===== src/rtl/skinny_uart_pkg.sv =====
// Shared constants for the SKINNY-128-384 UART framing stage.
package skinny_uart_pkg;

    localparam int FRAME_BYTES  = 64;
    localparam int CIPHER_BYTES = 16;

    localparam int RX_CNT_W = $clog2(FRAME_BYTES);
    localparam int TX_CNT_W = $clog2(CIPHER_BYTES);

    // Frame FSM encoding, kept as plain constants so older tools accept it
    typedef logic [1:0] state_t;
    localparam state_t ST_LOAD  = 2'd0;
    localparam state_t ST_START = 2'd1;
    localparam state_t ST_RUN   = 2'd2;
    localparam state_t ST_SEND  = 2'd3;

endpackage


===== src/rtl/skinny_uart_tx_unload.sv =====
// Ciphertext unload: 128-bit shift register streamed MSB-first as 16 bytes
// over a valid/ready handshake.
module skinny_uart_tx_unload
    import skinny_uart_pkg::*;
(
    input  logic         clk_i,
    input  logic         rst_i,
    input  logic         load_i,
    input  logic [127:0] cipher_i,
    input  logic         tx_ready_i,
    output logic [7:0]   tx_data_o,
    output logic         tx_valid_o,
    output logic         last_o
);

    logic [127:0]         shift_q, shift_d;
    logic [TX_CNT_W-1:0]  cnt_q, cnt_d;
    logic                 valid_q, valid_d;
    logic                 last;

    // Load, shift on acceptance, and drop valid after the final byte
    always_comb begin
        shift_d = shift_q;
        cnt_d   = cnt_q;
        valid_d = valid_q;
        last    = 1'b0;
        if (load_i) begin
            shift_d = cipher_i;
            cnt_d   = '0;
            valid_d = 1'b1;
        end else if (valid_q && tx_ready_i) begin
            shift_d = {shift_q[119:0], 8'h00};
            cnt_d   = cnt_q + TX_CNT_W'(1);
            if (cnt_q == TX_CNT_W'(CIPHER_BYTES - 1)) begin
                valid_d = 1'b0;
                last    = 1'b1;
            end
        end
    end

    // State registers with synchronous active-low reset
    always_ff @(posedge clk_i) begin
        if (!rst_i) begin
            shift_q <= '0;
            cnt_q   <= '0;
            valid_q <= 1'b0;
        end else begin
            shift_q <= shift_d;
            cnt_q   <= cnt_d;
            valid_q <= valid_d;
        end
    end

    assign tx_data_o  = shift_q[127:120];
    assign tx_valid_o = valid_q;
    assign last_o     = last;

endmodule


===== src/rtl/skinny_uart_frame.sv =====
// Framing stage: collects a 64-byte request into the SKINNY operand buses,
// starts the core, then returns the 16-byte ciphertext to the transmitter.
module skinny_uart_frame
    import skinny_uart_pkg::*;
#(
    parameter int unsigned TIMEOUT = 1000000
) (
    input  logic         clk_i,
    input  logic         rst_i,
    input  logic [7:0]   rx_data_i,
    input  logic         rx_valid_i,
    output logic [7:0]   tx_data_o,
    output logic         tx_valid_o,
    input  logic         tx_ready_i,
    output logic [127:0] input_o,
    output logic [127:0] key_o,
    output logic [127:0] tweak1_o,
    output logic [127:0] tweak2_o,
    output logic         start_o,
    input  logic         done_i,
    input  logic [127:0] cipher_i,
    output logic         busy_o,
    output logic         overrun_o
);

    localparam int TMR_W = (TIMEOUT > 1) ? $clog2(TIMEOUT + 1) : 1;
    // Expiry is detected one count early so the counter clears exactly
    // TIMEOUT idle cycles after the last byte.
    localparam logic [TMR_W-1:0] TMR_LAST = TMR_W'((TIMEOUT == 0) ? 0 : TIMEOUT - 1);

    state_t               state_q, state_d;
    logic [511:0]         frame_q, frame_d;
    logic [RX_CNT_W-1:0]  rx_cnt_q, rx_cnt_d;
    logic [TMR_W-1:0]     timer_q, timer_d;
    logic                 overrun_q, overrun_d;
    logic                 start_q, busy_q;
    logic                 tx_load;
    logic                 tx_last;

    // Frame assembly, idle timeout and sequencing of the core handshake
    always_comb begin
        state_d   = state_q;
        frame_d   = frame_q;
        rx_cnt_d  = rx_cnt_q;
        timer_d   = timer_q;
        overrun_d = overrun_q;
        tx_load   = 1'b0;
        case (state_q)
            ST_LOAD: begin
                if (rx_valid_i) begin
                    frame_d  = {frame_q[503:0], rx_data_i};
                    rx_cnt_d = rx_cnt_q + RX_CNT_W'(1);
                    timer_d  = '0;
                    if (rx_cnt_q == RX_CNT_W'(FRAME_BYTES - 1)) begin
                        state_d = ST_START;
                    end
                end else if (TIMEOUT != 0 && rx_cnt_q != '0) begin
                    // Stale bytes stay in the frame; a full new frame overwrites them
                    if (timer_q == TMR_LAST) begin
                        rx_cnt_d = '0;
                        timer_d  = '0;
                    end else begin
                        timer_d = timer_q + TMR_W'(1);
                    end
                end
            end
            ST_START: state_d = ST_RUN;
            ST_RUN: begin
                if (done_i) begin
                    tx_load = 1'b1;
                    state_d = ST_SEND;
                end
            end
            ST_SEND: begin
                if (tx_last) begin
                    state_d = ST_LOAD;
                end
            end
            default: state_d = ST_LOAD;
        endcase
        if (rx_valid_i && state_q != ST_LOAD) begin
            overrun_d = 1'b1;
        end
    end

    // State registers; start and busy are registered from the next state
    always_ff @(posedge clk_i) begin
        if (!rst_i) begin
            state_q   <= ST_LOAD;
            frame_q   <= '0;
            rx_cnt_q  <= '0;
            timer_q   <= '0;
            overrun_q <= 1'b0;
            start_q   <= 1'b0;
            busy_q    <= 1'b0;
        end else begin
            state_q   <= state_d;
            frame_q   <= frame_d;
            rx_cnt_q  <= rx_cnt_d;
            timer_q   <= timer_d;
            overrun_q <= overrun_d;
            start_q   <= (state_d == ST_START);
            busy_q    <= (state_d != ST_LOAD);
        end
    end

    skinny_uart_tx_unload u_tx_unload (
        .clk_i      (clk_i),
        .rst_i      (rst_i),
        .load_i     (tx_load),
        .cipher_i   (cipher_i),
        .tx_ready_i (tx_ready_i),
        .tx_data_o  (tx_data_o),
        .tx_valid_o (tx_valid_o),
        .last_o     (tx_last)
    );

    assign input_o   = frame_q[511:384];
    assign key_o     = frame_q[383:256];
    assign tweak1_o  = frame_q[255:128];
    assign tweak2_o  = frame_q[127:0];
    assign start_o   = start_q;
    assign busy_o    = busy_q;
    assign overrun_o = overrun_q;

endmodule


===== config.mk =====
export PLATFORM = ihp-sg13g2
export DESIGN_NAME = skinny_uart_frame
export DESIGN_NICKNAME = d
export VERILOG_FILES = /design/src/rtl/skinny_uart_pkg.sv /design/src/rtl/skinny_uart_tx_unload.sv /design/src/rtl/skinny_uart_frame.sv
export SDC_FILE = /design/constraint.sdc
export NUM_CORES = 1
export LEC_CHECK = 0
export BUFFER_PORTS_ARGS = -buffer_cell sg13g2_buf_2
export CAP_MARGIN = 20
export CORE_ASPECT_RATIO = 1.1
export CORE_UTILIZATION = 53
export CTS_BUF_LIST = sg13g2_buf_16
export CTS_CLUSTER_SIZE = 7
export DETAILED_ROUTE_END_ITERATION = 7
export GPL_ROUTABILITY_DRIVEN = 0
export PLACE_DENSITY_LB_ADDON = 0.15
export SETUP_SLACK_MARGIN = 0.02
export SLEW_MARGIN = 0
export SYNTH_ARGS = -nofsm -noshare
export SYNTH_HDL_FRONTEND = slang
export SYNTH_SLANG_ARGS = --single-unit
export TNS_END_PERCENT = 5

===== constraint.sdc =====
create_clock -name clk_i -period 1.4 [get_ports clk_i]
set_clock_uncertainty 0.05 [all_clocks]
set_input_delay 0.28 -clock clk_i [delete_from_list [all_inputs] [get_ports clk_i]]
set_output_delay 0.28 -clock clk_i [all_outputs]
set_load 0.03 [all_outputs]

==> summary.txt, run 1 <==
MaxCap Viol Count - 0
dpl ws - -0.1224 ns
Post-Syn Instances - 3,292
core footprint - 103,200 um^2
Cell Area, Placed - 67,640 um^2
DR vias - 26,140
worst rel slew slack - 0.9180
CTS Sinks - 676
share of post-route cells with drive strength above 1 - 0.2004
P_leak - 2310 nW
crit-path cells - or2_2, buf_1, a21o_2, nor4_2, nand4_1, o21ai_1
filler instances - 4,766
status - complete, but fails checks
Synth Register Bits - 676
Final min period - 1.319 ns
worst hold margin - 0.06573 ns
Worst path max stage delay - 0.19 ns
all-layer global routing usage - 0.1287
pwr dens - 637.7 nW/um^2
Area Overhead vs Synth - 34.00%
Final Hold Fails - 0
syn_area_per_cell - 16.73 um^2
IO buf count - 664
Die ar. - 127,800 um^2
failing checks - max-fanout violations
H-Tree Depth - 4
YS warnings - 1
antenna-violating nets left - 0
top_reg_cell synth - dfrbpq_1
Wirelength per Cell - 26.02 um
Hold/Removal Path Class - primary input to flip-flop
top-area cell type share of the netlist area - 0.6012
slowest CP cell - dfrbpq_1
# DRC - 0
crit share post-route - 0.9423
RSZ-0062 raised after global routing - true
Detail Placement HPWL - 104,100 um
Startpoint Class - flip-flop
Crit path required time - 1.56 ns
final instance area - 73,820 um^2
clock latency on the worst-skew pair - 0.35 ns
max-fanout violation count - 1
most common cell in the netlist - nand2_1
initial DRC count - 1,204
row count - 89
Post-synth top cells - 1,288 x nand2_1, 768 x a21oi_1, 676 x dfrbpq_1
CTS buffer count - 114
Initial Utilization - 0.5339
largest net degree at the start of global routing - 17
total grt overflow - 0
Final Util - 0.7154
Setup Viol. Count Final - 0
antenna cells - 0
cell taking the most area after synthesis - dfrbpq_1
Clk pin slew, worst setup/hold paths - 0.02 ns
tap cells - 0
register area share after synthesis - 0.6012
vias in the first global route - 26,950
Root Buffer - buf_16
Area contributors post-synth - dfrbpq_1 60%, nand2_1 17%, a21oi_1 13%
synth unique cells - 36
fin nets - 5,096
initial antenna violation count - 0
Peak supply drop - 0.01521 V
crit path kind - flip-flop to flip-flop
Die Y-Extent - 373.1 um
f_max - 0.7580 GHz
fin worst setup slack - 0.08079 ns
TritonCTS clock tree - done
setup TNS - 0 ns
routed wire length - 129,300 um
CP max FO - 4
Final Max Slew Viols - 0
measured slew at the worst slew-check pin - 0.2055 ns
Arrival @ worst endpoint - 1.48 ns
boundary pin count - 665
clk buf depth - 3
die width - 342.4 um
first-pass GRT wire length - 193,200 um
drt pass-1 iters - 7
nature of the critical path endpoint - flip-flop
mapped cell area - 55,090 um^2
via/cell ratio - 5.261
per-layer routing:
layer / GRT usage / wire [um] / vias up
Metal1: - / - / 13980
Metal2: 0.2974 / 64390 / 11710
Metal3: 0.2230 / 62290 / 455
Metal4: 0.0004975 / 2608 / 2
Metal5: 0 / 29 / -
state kept, by name, indices dropped and copies added (netlist names), 2 cells and up:
name                 count
state_q                  2
frame_q                512
rx_cnt_q                 6
u_tx_unload.shift_q    128
u_tx_unload.cnt_q        4
timer_q                 20
placed cells by master (no fill, tap or decap), types with 23 or more instances in the layout:
cell and count:
a21oi_1 768, nand3_1 23, buf_1 290, nor2_1 142, dfrbpq_1 676, buf_16 132, nand2_1 1288, buf_8 57
buf_2 770, tiehi 676
cell type report:
type                            count  area, um^2  area share
Multi-Input combinational cell   2319       18740      0.2539
Clock buffer                      129        5851     0.07927
Timing Repair Buffer             1156       11130      0.1507
Inverter                           12       65.32   0.0008848
Clock inverter                      1       10.89   0.0001475
Tie cell                          676        4906     0.06646
Sequential cell                   676       33120      0.4486
kinds of logic after synthesis:
group	synth area share
compound gates	0.1299
xor+xnor	0.004479
buf+inv	0.05856
flops	0.6012
other cells	0.0001317
simple gates	0.2058
worst max-delay path, delay by kind of cell, from the launching register on:
kind,cells,cell delay [ns]
buf+inv,1,0.13
simple gates,3,0.51
flops,1,0.19
compound gates,2,0.30
power breakdown:
| part | internal [mW] | total (mW) | switching, mW |
|---|---|---|---|
| registers | 26.2 | 26.2 | 0.0191 |
| clock network | 13.3 | 19.5 | 6.12 |
| logic | 0.481 | 1.38 | 0.900 |
per-stage QoR:
stage          cells  total power [mW]
3_5_place_dp    4820             27.74
6_report        4969             47.08
2_1_floorplan   3967             27.19
4_1_cts         4961             47.13
5_1_grt         4969             48.03
3_3_place_gp    4814             27.73
worst paths after layout:
check / startpoint / endpoint / slack (ns) / cells after the start
worst max-delay path: state_q[0] / timer_q[13] / 0.08 / 6
worst min-delay path: cipher_i[105] / u_tx_unload.shift_q[105] / 0.07 / 3
worst max register to register: state_q[0] / timer_q[13] / 0.08 / 6
worst min register to register: overrun_o / overrun_o / 0.23 / 2
timing repair:
item	4_1_cts	5_1_grt
setup buffers	0	1
pin swaps	0	1
setup endpoints to repair	36	106
resized for setup	5	5
hold buffers	11	7
hold endpoints to repair	11	7
Note: power is estimated with default switching activity, not from simulation.
==> run 2, diff against run 1 <==
--- a/config.mk
+++ b/config.mk
@@ -13,7 +13,7 @@
 export CTS_CLUSTER_SIZE = 7
 export DETAILED_ROUTE_END_ITERATION = 7
 export GPL_ROUTABILITY_DRIVEN = 0
-export PLACE_DENSITY_LB_ADDON = 0.15
+export PLACE_DENSITY_LB_ADDON = 0.2
 export SETUP_SLACK_MARGIN = 0.02
 export SLEW_MARGIN = 0
 export SYNTH_ARGS = -nofsm -noshare
==> constraint.sdc (replaced) <==
create_clock -name clk_i -period 1.4 [get_ports clk_i]
set_clock_uncertainty 0.05 [all_clocks]
set_input_delay 0.14 -clock clk_i [delete_from_list [all_inputs] [get_ports clk_i]]
set_output_delay 0.14 -clock clk_i [all_outputs]
set_load 0.03 [all_outputs]
==> summary.txt, run 2 (synthesis gave the netlist of run 1 again) <==
status - complete, but fails checks
failing checks - max-fanout violations, negative setup slack
most frequent cells in the layout - 1,288 x nand2_1, 767 x a21oi_1, 753 x buf_2, 676 x dfrbpq_1, 676 x tiehi
H-Tree Depth - 4
total grt overflow - 0
net load switching power - 7.165 mW
nature of the critical path endpoint - flip-flop
die width - 342.4 um
Clk pin slew, worst setup/hold paths - 0.03 ns
largest net degree at the start of global routing - 17
fin worst setup slack - -0.01844 ns
antenna cells - 0
pwr dens - 627.0 nW/um^2
Crit path required time - 1.58 ns
crit-path cells - dlygate4sd3_1, buf_2, inv_1, or2_1, buf_1, buf_8, buf_2, buf_1, nand2_1, a21oi_1
Root Buffer - buf_16
Setup Viol. Count Final - 2
drt pass-1 iters - 5
GRT busiest layer - Metal2
dpl ws - -0.1739 ns
f_max - 0.7050 GHz
initial DRC count - 1,532
global-route Metal4 utilization - 0.003184
core footprint - 103,200 um^2
Die Y-Extent - 373.1 um
setup TNS - -0.02891 ns
max-fanout violation count - 1
Detail Placement HPWL - 104,400 um
Internal Power - 40.18 mW
P_leak - 2267 nW
Startpoint Class - primary input
routed wire length - 138,300 um
fin nets - 5,228
row count - 89
RSZ-0062 raised after global routing - true
via/cell ratio - 5.412
filler instances - 4,472
clk buf depth - 3
combinational group share of total power - 0.033
Final Hold Fails - 0
CP max FO - 8
all-layer global routing usage - 0.1375
Peak supply drop - 0.02314 V
Final min period - 1.418 ns
Regs by FF count - frame_q (512), u_tx_unload.shift_q (128), timer_q (20)
worst rel slew slack - 0.8828
vias in the first global route - 27,880
Final Max Slew Viols - 0
Area Overhead vs Synth - 37.09%
Metal2 global-route usage - 0.3240
crit path kind - primary input to flip-flop
register share of total power - 0.554
crit share post-route - 1.013
clock latency on the worst-skew pair - 0.36 ns
measured slew at the worst slew-check pin - 0.2938 ns
Reg with most FFs - frame_q
TritonCTS clock tree - done
DR vias - 27,610
slowest CP cell - dlygate4sd3_1
CTS Sinks - 676
Clk pwr share - 0.413
Initial Utilization - 0.5339
IO buf count - 664
boundary pin count - 665
# DRC - 0
tap cells - 0
Sw Share - 0.1513
antenna-violating nets left - 0
leading cell type in the layout, fill and taps excluded - nand2_1
Metal3 Use GR - 0.2306
Die ar. - 127,800 um^2
Wirelength per Cell - 27.12 um
Arrival @ worst endpoint - 1.60 ns
share of post-route cells with drive strength above 1 - 0.1886
MaxCap Viol Count - 0
Hold/Removal Path Class - primary input to flip-flop
first-pass GRT wire length - 205,300 um
max reg flops - 512
CTS buffer count - 114
initial antenna violation count - 0
Worst path max stage delay - 0.39 ns
## run 2: cell count changes in the layout (fill, tap and decap cells not counted), sizes merged
cell,change
dlygate4sd3,+120
buf,+12
## run 2: layer usage
layer	up-vias	share of wire	wire [um]
Metal5	-	0.0025	347
Metal2	12510	0.50	68550
Metal4	34	0.038	5219
Metal3	838	0.46	64210
Metal1	14230	-	-
## run 2: path summary, 6_finish.rpt
kind | start | endpoint | slack (ns) | depth (start not counted)
max | rx_valid_i | frame_q[505] | -0.02 | 10
min | done_i | state_q[0] | 0.12 | 5
max reg2reg | state_q[0] | frame_q[505] | 0.03 | 8
min reg2reg | frame_q[228] | frame_q[236] | 0.24 | 2
## run 2: cell type report
type	instances	area, um^2	share of cell area
Sequential cell	676	33120	0.4385
Multi-Input combinational cell	2319	18760	0.2484
Timing Repair Buffer	1288	12810	0.1696
Clock buffer	129	5851	0.07748
Tie cell	676	4906	0.06497
Inverter	12	65.32	0.0008649
Clock inverter	1	10.89	0.0001442
## run 2: metrics by stage
| step | power (mW) | instances | hold WS, ns | area, um^2 | util |
|---|---|---|---|---|---|
| floorplan | 27.19 | 3967 | 0.1958 | 59990 | - |
| global placement | 27.67 | 4822 | 0.2244 | 67230 | 0.6515 |
| detailed placement | 27.68 | 4830 | 0.2408 | 67290 | 0.6521 |
| CTS | 47.31 | 5100 | 0.06613 | 75450 | 0.7312 |
| global route | 48.25 | 5101 | 0.09044 | 75520 | 0.7319 |
| finish | 47.35 | 5101 | 0.1208 | 75520 | 0.7319 |
## run 2: power by group through the flow
stage / clock network, mW / logic [mW] / registers, mW
floorplan: 0 / 0.738 / 26.5
CTS: 19.6 / 1.50 / 26.2
detailed placement: 0 / 1.25 / 26.4
global route: 20.3 / 1.72 / 26.2
global placement: 0 / 1.24 / 26.4
finish: 19.5 / 1.58 / 26.2
## run 2: critical path, delay by kind of cell
kind / cells / cell delay (ns)
buf+inv: 7 / 1.12
simple gates: 2 / 0.22
compound gates: 1 / 0.11
## run 2: repair_timing
| action | in CTS | in global routing |
|---|---|---|
| gates resized for setup | 14 | 17 |
| hold buffers | 138 | 0 |
| cloned | 0 | 0 |
| setup buffers | 2 | 1 |
| endpoints found under the setup margin | 91 | 88 |
| hold endpoints to repair | 147 | 0 |
| pin swaps | 2 | 5 |
==> run 3, diff against run 2 <==
--- a/config.mk
+++ b/config.mk
@@ -5,9 +5,10 @@
 export SDC_FILE = /design/constraint.sdc
 export NUM_CORES = 1
 export LEC_CHECK = 0
-export BUFFER_PORTS_ARGS = -buffer_cell sg13g2_buf_2
+export BUFFER_PORTS_ARGS = -buffer_cell sg13g2_buf_1
 export CAP_MARGIN = 20
 export CORE_ASPECT_RATIO = 1.1
+export CORE_MARGIN = 20
 export CORE_UTILIZATION = 53
 export CTS_BUF_LIST = sg13g2_buf_16
 export CTS_CLUSTER_SIZE = 7
==> summary.txt, run 3 (synthesis gave the netlist of run 1 again) <==
via/cell ratio - 5.370
routed wire length - 139,800 um
largest net degree at the start of global routing - 17
crit share post-route - 0.9491
Metal4 routed WL - 4993 um
CTS buffer count - 114
RSZ-0062 raised after global routing - true
vias in the first global route - 27,600
DRT Metal2 WL - 68,860 um
max reg flops - 512
Final Max Slew Viols - 0
Clk pin slew, worst setup/hold paths - 0.02 ns
initial DRC count - 1,604
IO buf count - 664
Die ar. - 131,400 um^2
total grt overflow - 0
reg2reg start - state_q[0]
Regs by FF count - frame_q (512), u_tx_unload.shift_q (128), timer_q (20)
H-Tree Depth - 4
measured slew at the worst slew-check pin - 0.4642 ns
fin nets - 5,219
Final Hold Fails - 0
initial antenna violation count - 0
core footprint - 102,200 um^2
share of post-route cells with drive strength above 1 - 0.06736
Cell Area, Placed - 66,460 um^2
CTS Sinks - 676
cell mode on critical path - buf_8
TritonCTS clock tree - done
MaxCap Viol Count - 0
status - complete, but fails checks
Setup Viol. Count Final - 0
all-layer global routing usage - 0.1352
Sequential Area - 33,120 um^2
boundary pin count - 665
Crit. path cell count - 9
crit path kind - flip-flop to flip-flop
die width - 347.4 um
DR vias - 27,340
Worst path max stage delay - 0.20 ns
failing checks - max-fanout violations
Reg with most FFs - frame_q
Arrival @ worst endpoint - 1.49 ns
max-fanout violation count - 1
tap cells - 0
final instance area - 74,650 um^2
clk buf depth - 3
Initial Utilization - 0.5391
fin worst setup slack - 0.07131 ns
Tot Pwr - 47.36 mW
Metal3 WL - 65,800 um
Reg-to-Reg End - frame_q[245]
Peak supply drop - 0.01990 V
row count - 88
worst rel slew slack - 0.8149
crit-path cells - or2_2, nor2_2, buf_8, buf_16, buf_8, buf_2, buf_4, nand2_1, a21oi_1
Multi-input gate area - 18,750 um^2
# DRC - 0
clock latency on the worst-skew pair - 0.35 ns
dpl ws - -0.1930 ns
pwr dens - 634.4 nW/um^2
Crit path required time - 1.56 ns
Startpoint Class - flip-flop
f_max - 0.7526 GHz
first-pass GRT wire length - 207,500 um
capture point of the worst path - frame_q[245]
Detail Placement HPWL - 105,400 um
antenna cells - 0
Final Util - 0.7305
CP max FO - 8
P_leak - 2211 nW
drt pass-1 iters - 5
Final min period - 1.329 ns
slowest CP cell - dfrbpq_1
Area Overhead vs Synth - 35.52%
most frequent cells in the layout - 1,288 x nand2_1, 952 x buf_1, 768 x a21oi_1, 676 x tiehi, 674 x dfrbpq_1
nature of the critical path endpoint - flip-flop
Hold/Removal Path Class - primary input to flip-flop
Wirelength per Cell - 27.46 um
worst hold margin - 0.05948 ns
Root Buffer - buf_16
leading cell type in the layout, fill and taps excluded - nand2_1
setup slack, reg-to-reg - 0.07 ns
CP Launch Point - state_q[0]
Largest delay share family, worst path - buffers and inverters
crit path buf inv count - 5
Die Y-Extent - 378.1 um
filler instances - 4,531
Reg2Reg Depth - 9
antenna-violating nets left - 0
[run 3: worst min-delay path: stages]
cell,delay (ns)
buf_1,0.06
buf_1,0.13
o21ai_1,0.06
a21oi_1,0.03
[run 3: area by class of cell]
type / count / share of cell area
repair buffers: 1279 / 0.1601
flip-flops and latches: 676 / 0.4437
multi-input cells: 2319 / 0.2511
clock inverters: 1 / 0.0001458
tie cells: 676 / 0.06572
inverters: 12 / 0.0008750
clock buffers: 129 / 0.07838
[run 3: report_power, final]
group	switching, mW	internal (mW)
clock	6.20	13.3
sequential	0.0210	26.2
combinational	0.955	0.623
total	7.17	40.2
[run 3: per-layer routing]
| layer | up-vias | part of all wire | GRT usage |
|---|---|---|---|
| Metal2 | 12320 | 0.49 | 0.3170 |
| Metal5 | - | 0.0011 | 0 |
| Metal4 | 12 | 0.036 | 0.004529 |
| Metal1 | 14200 | - | - |
| Metal3 | 810 | 0.47 | 0.2281 |
[run 3: what timing repair did]
action / in CTS / in global routing
resized for setup: 11 / 27
setup buffers: 0 / 0
hold endpoints to repair: 136 / 0
pin swaps: 0 / 8
hold buffers: 136 / 0
setup endpoints to repair: 73 / 197
[run 3: how the worst min path moves through the flow]
stage / start / to / slack, ns / depth (start not counted)
3_5_place_dp: overrun_o / overrun_o / 0.23 / 2
6_report: rst_i / rx_cnt_q[1] / 0.06 / 4
3_3_place_gp: overrun_o / overrun_o / 0.23 / 2
5_1_grt: rst_i / rx_cnt_q[1] / 0.04 / 4
4_1_cts: rst_i / rx_cnt_q[1] / 0.03 / 4
2_1_floorplan: rx_data_i[0] / frame_q[0] / 0.20 / 2
[run 3: stage by stage]
step | setup TNS (ns) | std cells
floorplan | 0 | 3967
global placement | 0 | 4820
detailed placement | -8.756 | 4826
CTS | 0 | 5092
global route | 0 | 5092
finish | 0 | 5092
